===== src/rtl/kronos_types.sv =====
// Shared Kronos type definitions: access-size encodings and the memory
// arbiter state enum.
package kronos_types;

    localparam logic [1:0] BYTE = 2'b00;
    localparam logic [1:0] HALF = 2'b01;
    localparam logic [1:0] WORD = 2'b10;

    typedef enum logic [1:0] {
        ARB_IDLE,
        ARB_GNT_I,
        ARB_GNT_D
    } arb_state_t;

endpackage


===== src/rtl/kronos_lane_align.sv =====
// Store lane alignment: turns a byte address offset and access size into a
// Wishbone byte-select mask and replicated store data.
module kronos_lane_align
    import kronos_types::*;
(
    input  logic [1:0]  addr_i,
    input  logic [1:0]  size_i,
    input  logic [31:0] wdata_i,
    output logic [3:0]  mask_o,
    output logic [31:0] wdata_o
);

    // Sub-word data is replicated across the word so whichever lane the mask
    // selects already carries the right bytes; size 2'b11 falls to WORD.
    always_comb begin
        mask_o  = 4'b1111;
        wdata_o = wdata_i;
        case (size_i)
            BYTE: begin
                mask_o  = 4'b0001 << addr_i;
                wdata_o = {4{wdata_i[7:0]}};
            end
            HALF: begin
                mask_o  = 4'b0011 << {addr_i[1], 1'b0};
                wdata_o = {2{wdata_i[15:0]}};
            end
            default: begin
                mask_o  = 4'b1111;
                wdata_o = wdata_i;
            end
        endcase
    end

endmodule


===== src/rtl/kronos_mem_arbiter.sv =====
// Shares one Wishbone-classic memory port between instruction fetch and
// load/store, favouring data with a bounded streak so fetch cannot starve.
module kronos_mem_arbiter
    import kronos_types::*;
#(
    parameter int unsigned FAIR_LIMIT = 4
) (
    input  logic        clk,
    input  logic        rst,
    input  logic [31:0] instr_addr,
    input  logic        instr_req,
    output logic [31:0] instr_data,
    output logic        instr_ack,
    input  logic [31:0] data_addr,
    input  logic [1:0]  data_size,
    input  logic [31:0] data_wdata,
    input  logic        data_wr,
    input  logic        data_req,
    output logic [31:0] data_rdata,
    output logic        data_ack,
    output logic [31:0] mem_addr,
    output logic [31:0] mem_wdata,
    output logic [3:0]  mem_mask,
    output logic        mem_wr,
    output logic        mem_stb,
    input  logic        mem_ack,
    input  logic [31:0] mem_rdata
);

    localparam logic [3:0] FairLimit = 4'(FAIR_LIMIT);

    arb_state_t  state_q;
    logic [3:0]  streak_q;
    logic [3:0]  streak_d;
    logic [31:0] addr_q;
    logic [31:0] wdata_q;
    logic [3:0]  mask_q;
    logic        wr_q;
    logic        stb_q;
    logic        srcData_q;
    logic        flush_q;

    logic        grantInstr;
    logic        grantData;
    logic        grantedReq;
    logic [3:0]  laneMask;
    logic [31:0] laneWdata;
    logic        unusedInstrLow;

    assign unusedInstrLow = ^instr_addr[1:0];

    kronos_lane_align uAlign (
        .addr_i  (data_addr[1:0]),
        .size_i  (data_size),
        .wdata_i (data_wdata),
        .mask_o  (laneMask),
        .wdata_o (laneWdata)
    );

    // Data wins unless fetch has already waited through FAIR_LIMIT data grants.
    always_comb begin
        grantData  = data_req && !(instr_req && (streak_q == FairLimit));
        grantInstr = instr_req && !grantData;
        streak_d   = streak_q;
        if (grantInstr) begin
            streak_d = '0;
        end else if (grantData) begin
            if (!instr_req) begin
                streak_d = '0;
            end else if (streak_q != FairLimit) begin
                streak_d = streak_q + 4'd1;
            end
        end
    end

    assign grantedReq = srcData_q ? data_req : instr_req;

    always_ff @(posedge clk) begin
        if (rst) begin
            state_q   <= ARB_IDLE;
            streak_q  <= '0;
            addr_q    <= '0;
            wdata_q   <= '0;
            mask_q    <= '0;
            wr_q      <= 1'b0;
            stb_q     <= 1'b0;
            srcData_q <= 1'b0;
            flush_q   <= 1'b0;
        end else begin
            case (state_q)
                ARB_IDLE: begin
                    streak_q <= streak_d;
                    flush_q  <= 1'b0;
                    if (grantInstr) begin
                        state_q   <= ARB_GNT_I;
                        stb_q     <= 1'b1;
                        srcData_q <= 1'b0;
                        addr_q    <= {instr_addr[31:2], 2'b00};
                        wdata_q   <= '0;
                        mask_q    <= 4'b1111;
                        wr_q      <= 1'b0;
                    end else if (grantData) begin
                        state_q   <= ARB_GNT_D;
                        stb_q     <= 1'b1;
                        srcData_q <= 1'b1;
                        addr_q    <= {data_addr[31:2], 2'b00};
                        wdata_q   <= laneWdata;
                        mask_q    <= laneMask;
                        wr_q      <= data_wr;
                    end
                end
                ARB_GNT_I, ARB_GNT_D: begin
                    // A withdrawn request still completes on the bus; only
                    // its acknowledge is swallowed.
                    if (mem_ack) begin
                        state_q <= ARB_IDLE;
                        stb_q   <= 1'b0;
                        wr_q    <= 1'b0;
                    end else if (!grantedReq) begin
                        flush_q <= 1'b1;
                    end
                end
                default: begin
                    state_q <= ARB_IDLE;
                    stb_q   <= 1'b0;
                end
            endcase
        end
    end

    assign mem_addr   = addr_q;
    assign mem_wdata  = wdata_q;
    assign mem_mask   = mask_q;
    assign mem_wr     = wr_q;
    assign mem_stb    = stb_q;
    assign instr_data = mem_rdata;
    assign data_rdata = mem_rdata;
    assign instr_ack  = stb_q && !srcData_q && mem_ack && instr_req && !flush_q && !rst;
    assign data_ack   = stb_q && srcData_q && mem_ack && data_req && !flush_q && !rst;

endmodule

===== config.mk =====
export PLATFORM = asap7
export DESIGN_NAME = kronos_mem_arbiter
export DESIGN_NICKNAME = d
export VERILOG_FILES = /design/src/rtl/kronos_types.sv /design/src/rtl/kronos_lane_align.sv /design/src/rtl/kronos_mem_arbiter.sv
export SDC_FILE = /design/constraint.sdc
export NUM_CORES = 1
export LEC_CHECK = 0
export ABC_CLOCK_PERIOD_IN_PS = 305
export BUFFER_PORTS_ARGS = -buffer_cell BUFx2_ASAP7_75t_R
export CORE_ASPECT_RATIO = 1.25
export CORE_MARGIN = 1
export CORE_UTILIZATION = 50
export CORNER = BC
export DETAILED_ROUTE_END_ITERATION = 10
export MAX_ROUTING_LAYER = M5
export PLACE_DENSITY = 0.91
export SLEW_MARGIN = 15
export SYNTH_ARGS = -nofsm -noshare
export SYNTH_HDL_FRONTEND = slang
export SYNTH_SLANG_ARGS = --single-unit

===== constraint.sdc =====
# times in ps, capacitances in fF
create_clock -name clk -period 305 [get_ports clk]
set_input_delay 30.5 -clock clk [delete_from_list [all_inputs] [get_ports clk]]
set_output_delay 30.5 -clock clk [all_outputs]
set_load 1 [all_outputs]

==> out/metrics.cfg, run 1 <==
[final_layout]
final_nets=829
syn2layout_area_growth_pct=13.9
design_area_sq_um=79.3
diodes=0
drive_above_1_share=0.473
fillCellCount=690

[floorplan]
core-area_sq_um=136
die_w_um=12.6
rows=48
fp.dieArea_sq_um=191
start_util=0.510
ioPinCount=272
die_y_um=15.2

[timing]
drv_slew=0
rsz0062_at_grt=false
worst_pin_slew_ps=124
final-setup-viol-count=0
fin_crit_ps=264
fin_tns_setup_ps=0
skew_ps=2.93
setup_slack_ps=41.1
final-hold-violation-count=0
slew_headroom=0.613
timing.final.crit_share=0.865
max_freq_mhz=3790

[pwr]
p_leak_nw=48.2
ir_drop_mv=5.38
p_per_area_nw_per_um2=13200

[place]
portBuffers=171
place.gp.congestion=0.630
place_area_sq_um=77.1
dp_slack_ps=63.3
dp_hpwl_mm=1.31

[synthesis]
synth_seq_cells=76
synth_warnings=1
synth_top_area_frac=0.318
synth_cell_types=26
yosysTopAreaCell=DFFHQNx1
seq_area_frac_synth=0.318
syn_area_sq_um=69.7
postSynthAreaPerCell_sq_um=0.113
ys_top_cells_by_count=BUFx2 (106), INVx1 (82), DFFHQNx1 (76), OR3x1 (68), OA21x2 (50)
yosys_most_used_dff=DFFHQNx1
synth.most_common_cell=BUFx2
synth-async-reset-ratio=0
synthTopCellsByArea=DFFHQNx1 (32%), BUFx2 (11%), OR3x1 (8.5%), OA21x2 (7.3%), OA22x2 (6.3%)
syn_inst=617

[route]
ant_nets=0
avgRoutedWirePerCell_um=2.24
first_pass_iters=4
wirelength_mm=1.78
vias=6085
post-route-drc-count=0
initialDrtViolationCount=125
viasPerCell=7.66

[setup_path]
r2r-end=mem_mask[1]
cp_top_family=compound AO/OA/AOI/OAI gates
cp.depth=4
r2r_start=state_q[1]
crit_required_ps=342
setup.worst_path.start=state_q[1]
path_cells=OA211x2 -> BUFx3 -> OA211x2 -> AOI221x1
critPathKind=reg -> reg
r2r_cells=4
cp-start-kind=flop
critPathSlowestCell=OA211x2
critPathMaxStageDelay_ps=64
cp.arrival_ps=300
crit_buf_inv=1
worstSetupEndpointType=flop
r2r_slack_ps=41
critPathMostFrequentCell=OA211x2
worstPathMaxFanout=41

[global_routing]
grt_pass1_vias=5703
grt_pass1_wl_mm=2.74
grt_max_degree=51
grtUsageTotal=0.141
grt_overflow_total=0

[clock_network]
clock_sinks=76
clockBufferDepth=2
clock_latency_ps=48
path_clk_slew_ps=21
cts_inserted_buffers=9
tritoncts=built
ctsHoldBuffers=1
ctsRootBufferMaster=BUFx4
cts-htree-levels=3
postCtsSetupRepairBufs=0
post_cts_resized=0

[job]
cap_viol_max_count=0

[worst_hold_path]
whs_path_depth=3
hp-start=data_wr
hp-class=in -> reg
holdPathEnd=mem_wr

[run_status]
status=completed

## worst min-delay path: cells and delay by family
family / cells / cell delay [ps]
AO/OA/AOI/OAI: 1 / 13
buffers and inverters: 1 / 10
AND/OR/NAND/NOR: 1 / 10
## logic make-up (layout without fill, tap and decap cells)
group	count (synthesis)	count (layout)	synth area share
adder cells (fa/ha/maj)	1	1	0.00188
flip-flops	76	76	0.318
other	1	2	0.000628
buffers and inverters	201	281	0.182
AND/OR/NAND/NOR	171	171	0.222
AO/OA/AOI/OAI	167	167	0.275
## cell type report
| type | count | area, sq um | share of cell area |
|---|---|---|---|
| Clock inverter | 5 | 0.685 | 0.00864 |
| Clock buffer | 11 | 1.47 | 0.0186 |
| Timing Repair Buffer | 183 | 13.7 | 0.173 |
| Inverter | 82 | 3.60 | 0.0454 |
| Tap cell | 96 | 2.80 | 0.0353 |
| Sequential cell | 76 | 22.2 | 0.279 |
| Tie cell | 2 | 0.0875 | 0.00110 |
| Multi-Input combinational cell | 339 | 34.8 | 0.438 |
## power by group
group | switching (W) | internal (W) | leakage (nW) | total (W)
Sequential | 0.0000135 | 0.000427 | 12.3 | 0.000441
Clock | 0.000154 | 0.000134 | 1.60 | 0.000288
Combinational | 0.000151 | 0.000164 | 34.3 | 0.000315
Total | 0.000318 | 0.000725 | 48.2 | 0.00104
## how the worst max path moves through the flow
stage                        end
finish               mem_mask[1]
global route         mem_mask[1]
CTS                  mem_mask[1]
detailed placement   mem_mask[1]
global placement     mem_mask[1]
floorplan           mem_addr[10]
## state kept, by name (all words and copies together), names as in the netlist
signal     cells
flush_q        1
mem_addr      30
mem_mask       4
mem_stb        1
mem_wdata     32
mem_wr         1
srcData_q      1
state_q        2
streak_q       4
## per-stage QoR
stage               std cells  power, W   util  hold WS, ps
floorplan                 618  0.000702      -         40.5
global placement          777  0.000763  0.565         42.5
detailed placement        777  0.000768  0.565         42.3
CTS                       794   0.00104  0.581         1.36
global route              794   0.00107  0.581        0.669
finish                    794   0.00104  0.581         2.57
## per-layer routing
layer | GRT usage | up-vias | wire (um)
M1 | - | 2251 | -
M2 | 0.220 | 3107 | 603
M3 | 0.220 | 541 | 827
M4 | 0.0520 | 186 | 248
M5 | 0.0382 | 0 | 101
M6 | - | 0 | 0
M7 | - | - | 0
## placed cells by master (no fill, tap or decap), drive strengths merged, types with 26 or more instances in the layout
cell    netlist  final
AND3         26     26
AND4         32     32
OA21         50     50
OA22         30     30
AO21         31     31
OR3          68     68
INV          82     86
AO32         31     31
AND2         33     33
DFFHQN       76     76
BUF         119    194
No activity file was read; power rests on OpenSTA's default activity.
==> inputs of run 2 (changes only) <==
Settings changed: RECOVER_POWER set to 100.
==> run 2 against run 1 <==
Net effect: global-route usage did not move; maximum frequency is 0.16% lower; utilization down 0.096 points; first-iteration DRC count grew 15%; sequential share of layout area about the same; clock-buffer cell count unchanged; largest power group unchanged; highest routed layer unchanged.
==> out/metrics.cfg, run 2 (synthesis gave the netlist of run 1 again) <==
[timing]
rsz0062_at_grt=false
final-hold-violation-count=0  ; unchanged
slew_headroom=0.301  ; -0.312
skew_ps=2.87  ; -0.0621 ps
fin_tns_setup_ps=0  ; unchanged
worst_pin_slew_ps=224  ; +100 ps
fin_crit_ps=264  ; +0.423 ps
final-setup-viol-count=0  ; unchanged
drv_slew=0  ; unchanged
timing.final.crit_share=0.867  ; +0.00139
whs_ps=2.34  ; -0.232 ps
max_freq_mhz=3780  ; -0.16%

[place]
dp_hpwl_mm=1.31  ; unchanged
portBuffers=171  ; unchanged
place_area_sq_um=77.1  ; unchanged
place.gp.congestion=0.630  ; unchanged

[floorplan]
core-area_sq_um=136  ; unchanged
start_util=0.510  ; unchanged
die_y_um=15.2  ; unchanged
ioPinCount=272  ; unchanged
die_w_um=12.6  ; unchanged
rows=48  ; unchanged
fp.dieArea_sq_um=191  ; unchanged

[final_layout]
final_nets=829  ; unchanged
design_area_sq_um=79.2  ; -0.17%
final_common_cell=BUFx2
syn2layout_area_growth_pct=13.7
largest_register_ffs=32  ; unchanged
layout_common_cells=BUFx2 (176), INVx1 (82), DFFHQNx1 (76)
drive_above_1_share=0.471  ; -0.00143
diodes=0  ; unchanged

[route]
initialDrtViolationCount=144  ; +15%
viasPerCell=7.69  ; +0.33%
avgRoutedWirePerCell_um=2.25  ; +0.39%
drt-m2-wl_um=595  ; -1.3%
wirelength_mm=1.79  ; +0.39%
ant_nets=0  ; unchanged
post-route-drc-count=0  ; unchanged
first_pass_iters=4  ; unchanged
wl_m4_um=252  ; +1.6%
vias=6105  ; +0.33%
wl_m3_um=838  ; +1.3%

[clock_network]
clock_sinks=76  ; unchanged
cts_inserted_buffers=9  ; unchanged
ctsRootBufferMaster=BUFx4
post_cts_resized=0  ; unchanged
cts-htree-levels=3  ; unchanged
path_clk_slew_ps=21  ; about the same
clock_latency_ps=48  ; about the same
clockBufferDepth=2  ; unchanged
tritoncts=built

[setup_path]
cp.arrival_ps=301  ; about the same
crit_required_ps=342  ; about the same
r2r-end=mem_mask[1]
critPathKind=reg -> reg
critPathMaxStageDelay_ps=64  ; about the same
r2r_slack_ps=41  ; about the same
critPathMostFrequentCell=OA211x2
worstSetupEndpointType=flop
critPathSlowestCell=OA211x2
r2r_start=state_q[1]
r2r_cells=4  ; unchanged
cp-start-kind=flop
path_cells=OA211x2 -> BUFx3 -> OA211x2 -> AOI221x1
worstPathMaxFanout=41  ; unchanged

[global_routing]
grt_max_degree=51  ; unchanged
grtUsageTotal=0.141  ; unchanged
grt_overflow_total=0  ; unchanged
grt_pass1_wl_mm=2.74  ; unchanged
grt_pass1_vias=5703  ; unchanged

[worst_hold_path]
hp-start=data_wr
hp-class=in -> reg
whs_path_depth=3  ; unchanged
holdPathEnd=mem_wr

[pwr]
p_per_area_nw_per_um2=13200  ; +0.20%
p_leak_nw=48.0  ; -0.37%
ir_drop_mv=5.38  ; about the same

[run_status]
status=completed

[job]
cap_viol_max_count=0  ; unchanged

## run 2: what timing repair did
item	CTS	global route
hold endpoints to repair	5	0
hold buffers	1	0
setup buffers	0	0
## run 2: how the worst max path moves through the flow
stage / from / end / depth (start not counted)
final: state_q[1] / mem_mask[1] / 4
after global routing: state_q[1] / mem_mask[1] / 4
after CTS: state_q[1] / mem_mask[1] / 4
after global placement: state_q[1] / mem_mask[1] / 4
after detailed placement: state_q[1] / mem_mask[1] / 4
after floorplan: state_q[0] / mem_addr[10] / 5
## run 2: critical path: cells and delay by family, from the launching register on
family / cells / cell delay [ps]
AOI/OAI and AO/OA: 3 / 123
buffers and inverters: 1 / 48
DFF: 1 / 56
## run 2: cell type report
class	count	area, sq um
fill	694	57.3
multi-input combinational	339	34.8
sequential	76	22.2
timing repair buffer	183	13.6
inverter	82	3.59
tap	96	2.80
clock buffer	11	1.47
clock inverter	5	0.685
tie	2	0.0875
## run 2: power by group
group / total [W] / switching [W] / internal [W]
logic: 0.000314 / 0.000151 / 0.000163
clock network: 0.000289 / 0.000155 / 0.000134
registers: 0.000440 / 0.0000135 / 0.000427
total: 0.00104 / 0.000319 / 0.000725
## run 2: per-stage QoR
| stage | instances | total power (W) | worst slack, ps | utilization |
|---|---|---|---|---|
| 2_1_floorplan | 618 | 0.000702 | 129 | - |
| 3_3_place_gp | 777 | 0.000763 | 66.3 | 0.565 |
| 3_5_place_dp | 777 | 0.000768 | 63.3 | 0.565 |
| 4_1_cts | 794 | 0.00104 | 59.2 | 0.581 |
| 5_1_grt | 794 | 0.00107 | 37.4 | 0.580 |
| 6_report | 794 | 0.00104 | 40.7 | 0.580 |
## run 2: metal layers
layer  vias up  GRT usage  share of wire
M7           -          -              0
M1        2251          -              -
M2        3124      0.220           0.33
M3         551      0.220           0.47
M4         179     0.0520           0.14
M6           0          -              0
M5           0     0.0382          0.057
==> inputs of run 3 (changes only) <==
Settings changed: ABC_AREA set to 1.
==> run 3 against run 2 <==
Net effect: via count decreased by 14%; critical endpoint is now mem_addr[15]; critical path depth increased by 3; clock-buffer cell count increased by 3; utilization increased by 2.2 points; synthesized cell count decreased by 0.65%; register-to-register slack improved by 14 ps; die area increased by 2.1%; maximum frequency increased by 5.4%; largest cell class unchanged; global-route usage decreased by 1.9 points.
==> out/metrics.cfg, run 3 <==
[place]
dpl.cell_count=788  ; +1.4%
dp_hpwl_mm=1.05  ; -20%
dp_slack_ps=95.0  ; +31.7 ps
place.gp.congestion=0.559  ; -11%
portBuffers=171  ; unchanged
place_area_sq_um=79.2  ; +2.7%

[timing]
worst_pin_slew_ps=191  ; -32.7 ps
slew_headroom=0.403  ; +0.102
fin_tns_setup_ps=0  ; unchanged
skew_ps=2.30  ; -0.572 ps
setup_slack_ps=54.3  ; +13.6 ps
timing.final.crit_share=0.822  ; -0.0446
fin_crit_ps=251  ; -13.6 ps
rsz0062_at_grt=false
drv_slew=0  ; unchanged
max_freq_mhz=3990  ; +5.4%
final-hold-violation-count=0  ; unchanged
final-setup-viol-count=0  ; unchanged

[synthesis]
synthTopCellsByArea=DFFHQNx1 (31%), AOI21x1 (18%), NAND2x1 (12%), BUFx2 (7.8%), NAND3x1 (7.4%)
seq_area_frac_synth=0.311  ; -0.00760
synth-async-reset-ratio=0  ; unchanged
ys_top_cells_by_count=AOI21x1 (111), NAND2x1 (94), INVx1 (87), BUFx2 (76), DFFHQNx1 (76)
synth_cell_types=24  ; -7.7%
syn_inst=613  ; -0.65%
postSynthAreaPerCell_sq_um=0.116  ; +3.1%
syn_area_sq_um=71.4  ; +2.4%
synth_top_area_frac=0.311  ; -0.00760
yosys_most_used_dff=DFFHQNx1
synth_warnings=1  ; unchanged
synth.most_common_cell=AOI21x1
synth_seq_cells=76  ; unchanged
yosysTopAreaCell=DFFHQNx1

[route]
viasPerCell=6.06  ; -21%
wirelength_mm=1.45  ; -19%
wl_m3_um=670  ; -20%
post-route-drc-count=0  ; unchanged
wl_m4_um=127  ; -50%
initialDrtViolationCount=83  ; -42%
first_pass_iters=3  ; -1
vias=5239  ; -14%
avgRoutedWirePerCell_um=1.68  ; -25%
ant_nets=0  ; unchanged
drt-m2-wl_um=557  ; -6.4%

[clock_network]
postCtsSetupRepairBufs=0  ; unchanged
cts-htree-levels=3  ; unchanged
tritoncts=built
clock_latency_ps=46  ; -2 ps
cts_inserted_buffers=9  ; unchanged
ctsHoldBuffers=60  ; +59
clock_sinks=76  ; unchanged
clockBufferDepth=2  ; unchanged
post_cts_resized=0  ; unchanged
path_clk_slew_ps=17  ; -4 ps
ctsRootBufferMaster=BUFx4

[global_routing]
grt_pass1_vias=5178  ; -9.2%
use_m4=0.0316  ; -0.0205
m2_usage=0.204  ; -0.0165
use_m3=0.183  ; -0.0369
busiest_layer=M2
grtUsageTotal=0.122  ; -0.0194
grt_pass1_wl_mm=2.37  ; -13%
grt_overflow_total=0  ; unchanged
grt_max_degree=70  ; +37%

[floorplan]
die_y_um=15.4  ; +1.1%
fp.dieArea_sq_um=195  ; +2.1%
ioPinCount=272  ; unchanged
core-area_sq_um=141  ; +3.1%
start_util=0.507  ; -0.00337
rows=49  ; +2.1%
die_w_um=12.7  ; +1.0%

[final_layout]
design_area_sq_um=84.8  ; +7.0%
layout_common_cells=BUFx2 (240), AOI21x1 (111), NAND2x1 (94)
largest_register_ffs=32  ; unchanged
diodes=0  ; unchanged
final_nets=898  ; +8.3%
drive_above_1_share=0.377  ; -0.0941
syn2layout_area_growth_pct=18.8
layout.cells.non_filler=864  ; +8.8%
final_common_cell=BUFx2

[setup_path]
worstPathMaxFanout=27  ; -34%
cp.arrival_ps=290  ; -11 ps
worstSetupEndpointType=flop
r2r_slack_ps=54  ; +14 ps
critPathKind=reg -> reg
cp-start-kind=flop
crit_required_ps=344  ; +2 ps

[pwr]
p_per_area_nw_per_um2=13200  ; +0.24%
ir_drop_mv=4.55  ; -15%
p_leak_nw=47.5  ; -1.1%

[worst_hold_path]
hp-class=in -> reg

[run_status]
status=completed

[job]
cap_viol_max_count=0  ; unchanged

## run 3: cell type report
type,instances,area (sq um)
clock inverter,1,0.0729
inverter,88,3.88
timing repair buffer,241,17.7
multi-input combinational,344,36.5
clock buffer,14,1.49
sequential,76,22.2
tie,2,0.0875
tap,98,2.86
fill,723,56.0
## run 3: per-layer routing
layer | part of all wire | vias to the layer above
M7 | 0 | -
M6 | 0 | 0
M5 | 0.066 | 0
M4 | 0.087 | 189
M3 | 0.46 | 295
M2 | 0.38 | 2602
M1 | - | 2153
## run 3: critical path: stages (launching register included)
cell and delay (ps):
DFFHQNx1 51, NAND2x2 11, NOR2x1 24, INVx3 34, BUFx2 54, AO21x1 32
AOI21x1 10, BUFx2 14
## run 3: per-stage QoR
step	power (W)	hold slack [ps]	utilization
6_report	0.00112	3.54	0.602
5_1_grt	0.00116	2.01	0.602
3_5_place_dp	0.000864	36.1	0.563
3_3_place_gp	0.000861	35.7	0.563
4_1_cts	0.00113	0.496	0.605
2_1_floorplan	0.000796	34.8	-
## run 3: worst paths after layout
kind / endpoint / cells past startpoint / startpoint
worst max-delay path: mem_addr[15] / 7 / state_q[0]
worst min-delay path: flush_q / 3 / mem_ack
worst max register to register: mem_addr[15] / 7 / state_q[0]
worst min register to register: flush_q / 1 / flush_q
## run 3: logic make-up after synthesis
family | synth area share
buffers and inverters | 0.176
AND/OR/NAND/NOR | 0.246
AO/OA/AOI/OAI | 0.260
flip-flops | 0.311
XOR/XNOR | 0.00674
other | 0.000613
## run 3: report_power, final
group / leakage [nW] / total, W / switching, W / internal (W)
sequential: 12.3 / 0.000466 / 0.0000226 / 0.000444
clock: 1.18 / 0.000241 / 0.000126 / 0.000114
combinational: 34.0 / 0.000413 / 0.000229 / 0.000183
